<file path="src/rtl/ctrl_mc_fsm_pkg.sv">
// Shared definitions for the multicycle control FSM: state encodings, IR field
// constants, ALU op codes, mux select codes and the control word layout.
package ctrl_mc_fsm_pkg;

  localparam int unsigned STATE_W = 4;
  localparam int unsigned FIELD_W = 6;
  localparam int unsigned ALUOP_W = 3;
  localparam int unsigned WAIT_W  = 3;

  typedef enum logic [STATE_W-1:0] {
    ST_RESET       = 4'd0,
    ST_FETCH0      = 4'd1,
    ST_FETCH_WAIT  = 4'd2,
    ST_FETCH_LATCH = 4'd3,
    ST_DECODE      = 4'd4,
    ST_EXEC_R      = 4'd5,
    ST_WB_R        = 4'd6,
    ST_EXEC_I      = 4'd7,
    ST_WB_I        = 4'd8,
    ST_BRANCH      = 4'd9,
    ST_JUMP        = 4'd10
  } state_e;

  localparam logic [FIELD_W-1:0] OP_RTYPE = 6'h00;
  localparam logic [FIELD_W-1:0] OP_ADDI  = 6'h08;
  localparam logic [FIELD_W-1:0] OP_BEQ   = 6'h04;
  localparam logic [FIELD_W-1:0] OP_J     = 6'h02;

  localparam logic [FIELD_W-1:0] FN_ADD = 6'h20;
  localparam logic [FIELD_W-1:0] FN_SUB = 6'h22;
  localparam logic [FIELD_W-1:0] FN_AND = 6'h24;

  localparam logic [ALUOP_W-1:0] ALU_PASS_A = 3'b000;
  localparam logic [ALUOP_W-1:0] ALU_ADD    = 3'b001;
  localparam logic [ALUOP_W-1:0] ALU_SUB    = 3'b010;
  localparam logic [ALUOP_W-1:0] ALU_AND    = 3'b011;

  localparam logic [1:0] SRCB_REG_B   = 2'b00;
  localparam logic [1:0] SRCB_FOUR    = 2'b01;
  localparam logic [1:0] SRCB_IMM     = 2'b10;
  localparam logic [1:0] SRCB_IMM_SH2 = 2'b11;

  localparam logic [1:0] PCSRC_ALU    = 2'b00;
  localparam logic [1:0] PCSRC_ALUOUT = 2'b01;
  localparam logic [1:0] PCSRC_JUMP   = 2'b10;

  // Control word presented to the datapath each cycle
  typedef struct packed {
    logic               mem_read;
    logic               ir_write;
    logic               pc_write;
    logic [1:0]         pc_source;
    logic               alu_src_a;
    logic [1:0]         alu_src_b;
    logic [ALUOP_W-1:0] alu_op;
    logic               alu_out_write;
    logic               reg_dst;
    logic               mem_to_reg;
    logic               reg_write;
  } ctrl_t;

endpackage

</file>
<file path="src/rtl/ctrl_mc_fsm_alu_ctrl.sv">
// R-type funct decoder: maps funct to an ALU op and flags supported functs.
module ctrl_mc_fsm_alu_ctrl
  import ctrl_mc_fsm_pkg::*;
(
  input  logic [FIELD_W-1:0] funct,
  output logic [ALUOP_W-1:0] alu_op_c,
  output logic               funct_ok_c
);

  always_comb begin
    alu_op_c   = ALU_PASS_A;
    funct_ok_c = 1'b0;
    case (funct)
      FN_ADD: begin alu_op_c = ALU_ADD; funct_ok_c = 1'b1; end
      FN_SUB: begin alu_op_c = ALU_SUB; funct_ok_c = 1'b1; end
      FN_AND: begin alu_op_c = ALU_AND; funct_ok_c = 1'b1; end
      default: ;
    endcase
  end

endmodule

</file>
<file path="src/rtl/ctrl_mc_fsm.sv">
// Multicycle control FSM: Moore-decoded datapath selects and strobes, with
// PCWrite in BRANCH as the single Mealy term (follows zero).
module ctrl_mc_fsm
  import ctrl_mc_fsm_pkg::*;
#(
  parameter int unsigned MEM_WAIT = 1
) (
  input  logic               clk,
  input  logic               reset,
  input  logic [FIELD_W-1:0] opcode,
  input  logic [FIELD_W-1:0] funct,
  input  logic               zero,
  input  logic               overflow,
  output logic               MemRead,
  output logic               IRWrite,
  output logic               PCWrite,
  output logic [1:0]         PCSource,
  output logic               ALUSrcA,
  output logic [1:0]         ALUSrcB,
  output logic [ALUOP_W-1:0] ALUOp,
  output logic               ALUOutWrite,
  output logic               RegDst,
  output logic               MemToReg,
  output logic               RegWrite,
  output logic [STATE_W-1:0] state
);

  state_e              state_q, state_d;
  logic [WAIT_W-1:0]   wait_q, wait_d;
  ctrl_t               ctrl_c;
  logic [ALUOP_W-1:0]  r_alu_op_c;
  logic                r_funct_ok_c;

  ctrl_mc_fsm_alu_ctrl u_alu_ctrl (
    .funct      (funct),
    .alu_op_c   (r_alu_op_c),
    .funct_ok_c (r_funct_ok_c)
  );

  always_ff @(posedge clk or posedge reset) begin
    if (reset) begin
      state_q <= ST_RESET;
      wait_q  <= '0;
    end else begin
      state_q <= state_d;
      wait_q  <= wait_d;
    end
  end

  always_comb begin
    state_d = state_q;
    wait_d  = wait_q;
    ctrl_c  = '0;
    case (state_q)
      ST_RESET: state_d = ST_FETCH0;
      ST_FETCH0: begin
        ctrl_c.mem_read = 1'b1;
        wait_d          = WAIT_W'(MEM_WAIT);
        state_d         = (MEM_WAIT > 0) ? ST_FETCH_WAIT : ST_FETCH_LATCH;
      end
      // Counter was loaded with MEM_WAIT, so exit on 1 gives MEM_WAIT cycles here
      ST_FETCH_WAIT: begin
        ctrl_c.mem_read = 1'b1;
        wait_d          = wait_q - WAIT_W'(1);
        if (wait_q <= WAIT_W'(1)) state_d = ST_FETCH_LATCH;
      end
      ST_FETCH_LATCH: begin
        ctrl_c.mem_read  = 1'b1;
        ctrl_c.ir_write  = 1'b1;
        ctrl_c.alu_src_b = SRCB_FOUR;
        ctrl_c.alu_op    = ALU_ADD;
        ctrl_c.pc_source = PCSRC_ALU;
        ctrl_c.pc_write  = 1'b1;
        state_d          = ST_DECODE;
      end
      ST_DECODE: begin
        ctrl_c.alu_src_b     = SRCB_IMM_SH2;
        ctrl_c.alu_op        = ALU_ADD;
        ctrl_c.alu_out_write = 1'b1;
        case (opcode)
          OP_RTYPE: state_d = r_funct_ok_c ? ST_EXEC_R : ST_FETCH0;
          OP_ADDI:  state_d = ST_EXEC_I;
          OP_BEQ:   state_d = ST_BRANCH;
          OP_J:     state_d = ST_JUMP;
          default:  state_d = ST_FETCH0;
        endcase
      end
      // AND cannot overflow; ADD/SUB overflow drops the write-back
      ST_EXEC_R: begin
        ctrl_c.alu_src_a     = 1'b1;
        ctrl_c.alu_src_b     = SRCB_REG_B;
        ctrl_c.alu_op        = r_alu_op_c;
        ctrl_c.alu_out_write = 1'b1;
        state_d = (overflow && (r_alu_op_c != ALU_AND)) ? ST_FETCH0 : ST_WB_R;
      end
      ST_WB_R: begin
        ctrl_c.reg_dst   = 1'b1;
        ctrl_c.reg_write = 1'b1;
        state_d          = ST_FETCH0;
      end
      ST_EXEC_I: begin
        ctrl_c.alu_src_a     = 1'b1;
        ctrl_c.alu_src_b     = SRCB_IMM;
        ctrl_c.alu_op        = ALU_ADD;
        ctrl_c.alu_out_write = 1'b1;
        state_d = overflow ? ST_FETCH0 : ST_WB_I;
      end
      ST_WB_I: begin
        ctrl_c.reg_write = 1'b1;
        state_d          = ST_FETCH0;
      end
      ST_BRANCH: begin
        ctrl_c.alu_src_a = 1'b1;
        ctrl_c.alu_src_b = SRCB_REG_B;
        ctrl_c.alu_op    = ALU_SUB;
        ctrl_c.pc_source = PCSRC_ALUOUT;
        ctrl_c.pc_write  = zero;
        state_d          = ST_FETCH0;
      end
      ST_JUMP: begin
        ctrl_c.pc_source = PCSRC_JUMP;
        ctrl_c.pc_write  = 1'b1;
        state_d          = ST_FETCH0;
      end
      default: state_d = ST_FETCH0;
    endcase
  end

  assign MemRead     = ctrl_c.mem_read;
  assign IRWrite     = ctrl_c.ir_write;
  assign PCWrite     = ctrl_c.pc_write;
  assign PCSource    = ctrl_c.pc_source;
  assign ALUSrcA     = ctrl_c.alu_src_a;
  assign ALUSrcB     = ctrl_c.alu_src_b;
  assign ALUOp       = ctrl_c.alu_op;
  assign ALUOutWrite = ctrl_c.alu_out_write;
  assign RegDst      = ctrl_c.reg_dst;
  assign MemToReg    = ctrl_c.mem_to_reg;
  assign RegWrite    = ctrl_c.reg_write;
  assign state       = state_q;

endmodule

</file>
<file path="config.mk">
export PLATFORM = asap7
export DESIGN_NAME = ctrl_mc_fsm
export DESIGN_NICKNAME = d
export VERILOG_FILES = /design/src/rtl/ctrl_mc_fsm_pkg.sv /design/src/rtl/ctrl_mc_fsm_alu_ctrl.sv /design/src/rtl/ctrl_mc_fsm.sv
export SDC_FILE = /design/constraint.sdc
export NUM_CORES = 1
export LEC_CHECK = 0
export BUFFER_PORTS_ARGS = -buffer_cell BUFx2_ASAP7_75t_R
export CAP_MARGIN = 30
export CORE_AREA = 1.5 1.5 6.8 7
export CORNER = BC
export DETAILED_ROUTE_END_ITERATION = 7
export DIE_AREA = 0 0 8.3 8.5
export PLACE_DENSITY = 0.69
export SYNTH_ARGS = -nofsm -noshare
export SYNTH_HDL_FRONTEND = slang
export SYNTH_SLANG_ARGS = --single-unit
</file>
<file path="constraint.sdc">
# times in ps, capacitances in fF
create_clock -name clk -period 210 [get_ports clk]
set_clock_uncertainty 20 [all_clocks]
set_input_delay 31.5 -clock clk [delete_from_list [all_inputs] [get_ports clk]]
set_output_delay 31.5 -clock clk [all_outputs]
set_load 5 [all_outputs]
</file>
==> impl_metrics.env, run 1 <==
export IMPL_status="complete, but fails checks"
export IMPL_violations="negative setup slack"
export IMPL_via_per_inst=5.79
export IMPL_synth_seq_cells=7
export IMPL_rrSetupSlack_ps=16
export IMPL_syn2layout_area_growth_pct=49.7
export IMPL_maxSlewViolCount=0
export IMPL_slew_headroom=0.860
export IMPL_cts_tree="built"
export IMPL_fin_util=0.617
export IMPL_drtAntennaViolNets=0
export IMPL_async_flop_share=1.00
export IMPL_cts_sinks=7
export IMPL_initial_core_util=0.412
export IMPL_final_area_um2=16.6
export IMPL_hold_viol_final=0
export IMPL_synth_warnings=1
export IMPL_nets=168
export IMPL_wl_per_cell_um=1.57
export IMPL_rsz0062_at_grt="true"
export IMPL_r2r_end="state[2]"
export IMPL_hold_path_startpoint="opcode[2]"
export IMPL_cp_required_ps=159
export IMPL_cts_htree_levels=1
export IMPL_avgSynthCellArea_um2=0.115
export IMPL_drtIter0Drc=27
export IMPL_tightestPinTransition_ps=44.8
export IMPL_io_buffers=32
export IMPL_arrival_ps=171
export IMPL_fmax_mhz=4500
export IMPL_cts_inserted_buffers=3
export IMPL_gp_congestion=0.506
export IMPL_die_width_um=8.30
export IMPL_grt_pass1_wl_um=470
export IMPL_layout_setup_ws_ps=-12.1
export IMPL_crit_fanout=5
export IMPL_dpl_instance_area_um2=14.8
export IMPL_p_leak_nw=10.7
export IMPL_grt_pass1_vias=1085
export IMPL_clockRootBuffer="BUFx2"
export IMPL_synth_cell_type_count=33
export IMPL_period_share=1.06
export IMPL_critical_path_class="reg2out"
export IMPL_ios=35
export IMPL_overflow=0
export IMPL_dr_pass1_iters=2
export IMPL_whs_ps=1.96
export IMPL_r2r_cells=4
export IMPL_hold_depth=2
export IMPL_dieArea_um2=70.6
export IMPL_critPathLaunchType="flop"
export IMPL_worst_hold_path_type="in2reg"
export IMPL_core_area_um2=26.9
export IMPL_hold_path_end="state[3]"
export IMPL_cts_clk_slew_worst_paths_ps=11
export IMPL_synth_top_area_frac=0.239
export IMPL_setup_viol=8
export IMPL_drc=0
export IMPL_hpwl_um=242
export IMPL_synth_top_area_cell="DFFASRHQNx1"
export IMPL_synthFlopType="DFFASRHQNx1"
export IMPL_cap_violations=0
export IMPL_dp_slack_ps=10.1
export IMPL_vias=1094
export IMPL_clockBufferDepth=2
export IMPL_r2r_start="state[1]"
export IMPL_n_antenna_cell=0
export IMPL_rows=19
export IMPL_place_inst=172
export IMPL_end_kind="primary output"
export IMPL_grt_max_degree=10
export IMPL_min_period_ps=222
export IMPL_wl_um=297
export IMPL_ir_drop_mv=13.8
export IMPL_pwr_density_cell_mw_per_mm2=35900
export IMPL_fin_cells=189
export IMPL_synthCells=96
export IMPL_grt_usage=0.0523
export IMPL_synthTopCellsByArea="DFFASRHQNx1 24%, AND2x2 7.9%, NAND2x1 6.3%"
export IMPL_netlist_area_um2=11.1
export IMPL_drive_gt1_frac=0.556
export IMPL_die_h_um=8.50
export IMPL_insertion_delay_ps=27
export IMPL_ys_seq_area_frac=0.239
## worst max path at each step
stage               startpoint          to  slack (ps)
floorplan             state[1]  ALUSrcB[0]           1
global placement      state[3]    RegWrite          13
detailed placement    state[3]    RegWrite          10
CTS                   state[3]     PCWrite         -12
global route          state[3]  ALUSrcB[0]         -16
finish                state[3]     MemRead         -12
## cells by family (layout without fill, tap and decap cells)
family / Yosys count / count (layout) / share of synthesized area
AND/OR/NAND/NOR: 41 / 41 / 0.350
AO/OA/AOI/OAI: 22 / 22 / 0.236
buffers and inverters: 20 / 68 / 0.109
flip-flops: 7 / 7 / 0.239
XOR/XNOR: 4 / 4 / 0.0579
other: 2 / 9 / 0.00789
## power breakdown
group	leakage, nW	internal [W]	switching (W)
sequential	0.780	0.0000674	0.0000199
clock	0.174	0.0000251	0.0000191
combinational	9.75	0.000227	0.000237
## synth_stat cells (4+ instances only)
library cell	count
AO21x1	5
BUFx2	4
AND2x2	10
AND3x1	6
DFFASRHQNx1	7
INVx1	11
NAND2x1	8
## worst max-delay path: stages (launching register included)
cell and delay, ps:
DFFASRHQNx1 53, BUFx3 21, BUFx3 14, NAND2x1 19, NOR2x1 13, BUFx2 21
## registers in the layout, summed over array words and instances, names as in the netlist
signal	cells
wait_q	3
state	4
## per-stage QoR
step | power, W | setup TNS [ps]
CTS | 0.000580 | -52.2
floorplan | 0.000408 | 0
finish | 0.000596 | -52.7
global placement | 0.000485 | 0
detailed placement | 0.000489 | 0
global route | 0.000616 | -89.5
## cell type report
type | instances | area (um2)
clock buffer | 4 | 0.292
fill | 160 | 10.3
inverter | 14 | 0.700
multi-input combinational | 67 | 7.20
sequential | 7 | 2.65
tap | 38 | 1.11
tie | 9 | 0.394
timing repair buffer | 50 | 4.24
## cell usage in the layout (no fill, tap or decap), types with 2 or more instances in the layout
cell type    synthesis  layout
BUFx2                4      29
BUFx3                0      21
INVx1               11      10
AND2x2              10      10
NAND2x1              8       7
DFFASRHQNx1          7       7
TIEHIx1              1       7
AND3x1               6       6
AO21x1               5       5
BUFx6f               0       4
NOR2x1               3       3
INVx2                2       3
OA21x2               3       3
OR3x1                3       3
OAI21x1              3       3
OA211x2              3       3
XNOR2x2              2       2
OR4x1                2       2
AND5x1               2       2
AND4x1               3       2
AO32x1               2       2
XOR2x2               2       2
TIELOx1              1       2
## repair_timing
item / 4_1_cts / 5_1_grt
endpoints found under the hold margin: 7 / 0
setup buffers: 10 / 2
resized for setup: 12 / 6
endpoints found under the setup margin: 9 / 11
hold buffers: 1 / 0
pin swaps: 2 / 1
## layer usage
metal | GRT usage | vias to the layer above | routed length (um)
M7 | 0 | - | 0
M3 | 0.109 | 72 | 144
M2 | 0.100 | 573 | 106
M6 | 0 | 0 | 0
M1 | - | 432 | -
M5 | 0.0263 | 0 | 19
M4 | 0.0194 | 17 | 26
Power figures use the tool's default switching activity.
==> run 2: changes to the inputs <==
Settings changed: CTS_BUF_LIST set to BUFx8_ASAP7_75t_R, SLEW_MARGIN set to 20.
==> run 2 against run 1 <==
  * The flow still finishes with violations (negative setup slack)
  * Non-clock buffer count is 3 higher
  * Die area stayed put
  * Sequential share of layout area is 0.60 points lower
==> impl_metrics.env, run 2 (synthesis results as in run 1) <==
export IMPL_hold_viol_final=0
export IMPL_initial_core_util=0.412
export IMPL_cts_sinks=7
export IMPL_seqPwrFrac=0.135
export IMPL_wl_um=299
export IMPL_power_share_switching=0.432
export IMPL_place_inst=172
export IMPL_drc=0
export IMPL_combPwrFrac=0.732
export IMPL_maxSlewViolCount=0
export IMPL_multi_input_area_um2=7.20
export IMPL_overflow=0
export IMPL_via_per_inst=5.63
export IMPL_most_common_layout_cells="26 x BUFx2, 21 x BUFx3, 11 x INVx1"
export IMPL_power_switching_w=0.000281
export IMPL_layout_setup_ws_ps=-16.0
export IMPL_end_kind="primary output"
export IMPL_tightestPinTransition_ps=44.6
export IMPL_dr_pass1_iters=2
export IMPL_critPathLaunchType="flop"
export IMPL_wl_per_cell_um=1.56
export IMPL_cts_clk_slew_worst_paths_ps=8
export IMPL_cap_violations=0
export IMPL_grt_pass1_wl_um=476
export IMPL_drive_gt1_frac=0.558
export IMPL_grt_max_degree=10
export IMPL_fmax_mhz=4420
export IMPL_n_antenna_cell=0
export IMPL_cts_htree_levels=1
export IMPL_drtAntennaViolNets=0
export IMPL_ir_drop_mv=14.4
export IMPL_seq_area_um2=2.65
export IMPL_cts_inserted_buffers=3
export IMPL_dr_wl_m4_um=26
export IMPL_drtIter0Drc=11
export IMPL_largest_reg_flops=4
export IMPL_insertion_delay_ps=31
export IMPL_clockRootBuffer="BUFx8"
export IMPL_min_period_ps=226
export IMPL_rows=19
export IMPL_hpwl_um=242
export IMPL_wl_m2_um=106
export IMPL_syn2layout_area_growth_pct=55.5
export IMPL_die_width_um=8.30
export IMPL_io_buffers=32
export IMPL_cts_tree="built"
export IMPL_dieArea_um2=70.6
export IMPL_gp_congestion=0.506
export IMPL_clockPowerShare=0.133
export IMPL_die_h_um=8.50
export IMPL_arrival_ps=175
export IMPL_rsz0062_at_grt="true"
export IMPL_fill_cells=153
export IMPL_ios=35
export IMPL_core_area_um2=26.9
export IMPL_finalPower_w=0.000650
export IMPL_clockBufferDepth=2
export IMPL_finalSetupTns_ps=-83.4
export IMPL_vias=1080
export IMPL_status="complete, but fails checks"
export IMPL_worst_hold_path_type="in2async"
export IMPL_fin_cells=192
export IMPL_critical_path_class="reg2out"
export IMPL_period_share=1.08
export IMPL_violations="negative setup slack"
export IMPL_p_leak_nw=11.5
export IMPL_dr_wl_m3_um=146
export IMPL_final_common_cell="BUFx2"
export IMPL_crit_fanout=5
export IMPL_slew_headroom=0.860
export IMPL_setup_viol=9
export IMPL_pwr_density_cell_mw_per_mm2=37700
export IMPL_grt_usage=0.0525
export IMPL_nets=171
export IMPL_cp_required_ps=159
export IMPL_power_internal_w=0.000369
export IMPL_grt_pass1_vias=1090
[run 2: cell count changes in the layout (fill, tap and decap cells not counted)]
cell    delta
BUFx2      -3
INVx1      +1
BUFx8      +3
BUFx6f     +2
[run 2: per-stage QoR]
stage               instance area (um2)   util  worst slack, ps  hold slack (ps)
global placement                   14.8  0.549             13.4             19.9
global route                       17.2  0.641            -19.8            0.571
detailed placement                 14.8  0.549             10.1             19.9
finish                             17.2  0.641            -16.0            0.140
CTS                                16.7  0.622            -14.5          0.00606
floorplan                          11.4      -             1.45             8.94
[run 2: final timing paths]
path / start / endpoint / slack (ps) / depth (start not counted)
worst min register to register: wait_q[2] / wait_q[2] / 24 / 1
max in group asynchronous: reset / state[1] / 160 / 3
worst max register to register: state[1] / state[2] / 16 / 4
worst min-delay path: reset / wait_q[0] / 0.1 / 3
worst max-delay path: state[3] / PCWrite / -16 / 5
min in group clk: opcode[3] / state[1] / 0.2 / 2
[run 2: power groups by stage]
| stage | clock network, W | registers (W) | logic (W) |
|---|---|---|---|
| after floorplan | 0 | 0.0000819 | 0.000326 |
| after global placement | 0 | 0.0000880 | 0.000397 |
| after detailed placement | 0 | 0.0000885 | 0.000400 |
| after CTS | 0.0000865 | 0.0000876 | 0.000454 |
| after global routing | 0.0000885 | 0.0000887 | 0.000493 |
| final | 0.0000866 | 0.0000877 | 0.000476 |
[run 2: critical path, cell delays in order (launching register included)]
cell,delay (ps)
DFFASRHQNx1,52
BUFx3,21
XOR2x2,23
AO32x1,17
AND2x2,16
BUFx6f,13
[run 2: metal layers]
layer,part of all wire,track usage
M7,0,0
M4,0.087,0.0205
M6,0,0
M5,0.064,0.0263
M3,0.49,0.107
M2,0.35,0.102
[run 2: final cells by class]
cell class / count / share of cell area
tie: 9 / 0.0228
clock inverter: 1 / 0.00254
inverter: 14 / 0.0406
tap: 38 / 0.0643
timing repair buffer: 53 / 0.267
multi-input combinational: 67 / 0.418
clock buffer: 3 / 0.0305
sequential: 7 / 0.154
[run 2: what timing repair did]
action                     CTS  global route
setup buffers               11             3
hold endpoints to repair     8             0
pin swaps                    2             1
hold buffers                 2             0
gates resized for setup     14             8
setup endpoints to repair   12            12
==> run 3: changes to the inputs <==
Settings changed: ABC_AREA set to 1, CAP_MARGIN 30 to 20, CORE_AREA 1.5 1.5 6.8 7 to 1.5 1.5 6.4 6.6, DIE_AREA 0 0 8.3 8.5 to 0 0 7.9 8.1, PLACE_DENSITY 0.69 to 0.81.
==> run 3 against run 2 <==
  * The flow still finishes with violations (negative setup slack)
  * Total power rose by 13%
  * Sequential power rose by 5.2%
  * Critical path depth rose by 1
  * Critical path type unchanged
==> impl_metrics.env, run 3 <==
export IMPL_n_antenna_cell=0
export IMPL_critPathLaunchType="flop"
export IMPL_cap_violations=0
export IMPL_fin_cells=196
export IMPL_clockRootBuffer="BUFx8"
export IMPL_slew_headroom=0.863
export IMPL_ios=35
export IMPL_cts_tree="built"
export IMPL_via_per_inst=5.33
export IMPL_ys_seq_area_frac=0.227
export IMPL_tightestPinTransition_ps=43.9
export IMPL_async_flop_share=1.00
export IMPL_layout_setup_ws_ps=-12.9
export IMPL_fill_cells=109
export IMPL_min_period_ps=223
export IMPL_seq_area_um2=2.65
export IMPL_grt_usage=0.0581
export IMPL_nets=177
export IMPL_gp_congestion=0.483
export IMPL_r2r_end="state[0]"
export IMPL_status="complete, but fails checks"
export IMPL_grt_pass1_wl_um=474
export IMPL_synthTopCellsByArea="DFFASRHQNx1 23%, NAND2x1 11%, NAND3x1 8.2%"
export IMPL_drc=0
export IMPL_pwr_density_cell_mw_per_mm2=39900
export IMPL_critical_path_class="reg2out"
export IMPL_grt_max_degree=8
export IMPL_wl_m2_um=98
export IMPL_violations="negative setup slack"
export IMPL_p_leak_nw=11.8
export IMPL_vias=1045
export IMPL_cp_required_ps=159
export IMPL_rrSetupSlack_ps=11
export IMPL_netlist_area_um2=11.7
export IMPL_dieArea_um2=64.0
export IMPL_synth_top_area_frac=0.227
export IMPL_hold_depth=3
export IMPL_wl_per_cell_um=1.53
export IMPL_insertion_delay_ps=31
export IMPL_cts_sinks=7
export IMPL_cts_inserted_buffers=3
export IMPL_clockBufferDepth=2
export IMPL_die_h_um=8.10
export IMPL_drtAntennaViolNets=0
export IMPL_rsz0062_at_grt="true"
export IMPL_end_kind="primary output"
export IMPL_hold_path_end="state[0]"
export IMPL_final_common_cell="BUFx2"
export IMPL_fmax_mhz=4490
export IMPL_cts_htree_levels=1
export IMPL_crit_chain="INVx3 > NAND2x2 > INVx2 > AND2x4 > AO21x1 > BUFx3"
export IMPL_syn2layout_area_growth_pct=56.9
export IMPL_period_share=1.06
export IMPL_overflow=0
export IMPL_r2r_start="state[3]"
export IMPL_avgSynthCellArea_um2=0.116
export IMPL_critical_path_slowest_cell="DFFASRHQNx1"
export IMPL_arrival_ps=171
export IMPL_r2r_cells=11
export IMPL_drtIter0Drc=5
export IMPL_hold_path_startpoint="overflow"
export IMPL_place_inst=177
export IMPL_wl_um=300
export IMPL_multi_input_area_um2=8.03
export IMPL_largest_reg_flops=4
export IMPL_synth_warnings=1
export IMPL_dr_wl_m4_um=31
export IMPL_synth_common_cells="15 x INVx1, 15 x NAND2x1, 8 x AND2x2"
export IMPL_initial_core_util=0.495
export IMPL_dr_wl_m3_um=155
export IMPL_cp_slowest_stage_delay_ps=52
export IMPL_cts_clk_slew_worst_paths_ps=7
export IMPL_dr_pass1_iters=2
export IMPL_io_buffers=32
export IMPL_hpwl_um=234
export IMPL_worst_hold_path_type="in2reg"
export IMPL_setup_viol=8
export IMPL_most_common_layout_cells="24 x BUFx2, 19 x BUFx3, 15 x INVx1"
export IMPL_ir_drop_mv=17.1
export IMPL_synth_top_area_cell="DFFASRHQNx1"
export IMPL_dp_slack_ps=7.37
export IMPL_core_area_um2=23.6
export IMPL_grt_pass1_vias=1055
export IMPL_die_width_um=7.90
export IMPL_finalSetupTns_ps=-62.9
export IMPL_rows=18
export IMPL_crit_fanout=4
export IMPL_synth_cell_type_count=29
export IMPL_drive_gt1_frac=0.513
export IMPL_synth_seq_cells=7
export IMPL_whs_ps=6.02
export IMPL_maxSlewViolCount=0
export IMPL_hold_viol_final=0
export IMPL_synthFlopType="DFFASRHQNx1"
export IMPL_synthCells=101
## run 3: cell types whose count changed after synthesis, moves of 4 or more
cell,change
AND3x1,-5
NAND3x1,+6
NOR2x1,+4
INVx1,+4
NAND2x1,+7
OAI21x1,+4
## run 3: timing repair
item                                    4_1_cts  5_1_grt
endpoints found under the setup margin       13       11
hold endpoints to repair                      7        0
setup buffers                                10        3
resized for setup                            14       11
pin swaps                                     6        5
hold buffers                                  2        0
## run 3: cell type report
type                            count  area share
Clock buffer                        3      0.0286
Sequential cell                     7       0.145
Timing Repair Buffer               51       0.250
Clock inverter                      1     0.00238
Inverter                           20      0.0580
Tap cell                           36      0.0572
Multi-Input combinational cell     69       0.438
Tie cell                            9      0.0215
## run 3: per-stage QoR
step           power [W]  instance area (um2)   util
3_5_place_dp    0.000523                 15.4  0.654
4_1_cts         0.000688                 17.6  0.747
2_1_floorplan   0.000429                 12.0      -
6_report        0.000732                 18.3  0.777
3_3_place_gp    0.000519                 15.4  0.654
5_1_grt         0.000753                 18.3  0.777
## run 3: critical path: cells and delay by family (launching register included)
family / cells / cell delay (ps)
DFF: 1 / 52
buffers and inverters: 3 / 40
and+or+nand+nor: 2 / 31
AOI/OAI and AO/OA: 1 / 15
## run 3: report_power, final
group          internal, W  switching (W)
Combinational     0.000247       0.000305
Sequential       0.0000732      0.0000191
Clock            0.0000654      0.0000215
Total             0.000386       0.000346
## run 3: worst max path at each step
stage / from / end / depth (start not counted)
final: state[1] / RegWrite / 6
after global routing: state[1] / RegWrite / 6
after CTS: state[0] / PCWrite / 5
after detailed placement: state[1] / RegWrite / 6
after global placement: state[0] / RegWrite / 5
after floorplan: state[3] / PCWrite / 4
## run 3: logic make-up (layout without fill, tap and decap cells)
group / count (synthesis) / in the layout / synth area share
other cells: 2 / 9 / 0.00748
buf+inv: 23 / 75 / 0.113
xor+xnor: 1 / 1 / 0.0137
simple gates: 49 / 49 / 0.456
flops: 7 / 7 / 0.227
compound gates: 19 / 19 / 0.182
## run 3: layer usage
metal	share of wire	track usage
M3	0.52	0.117
M4	0.10	0.0247
M7	0	0
M5	0.050	0.0275
M2	0.33	0.115
M6	0	0
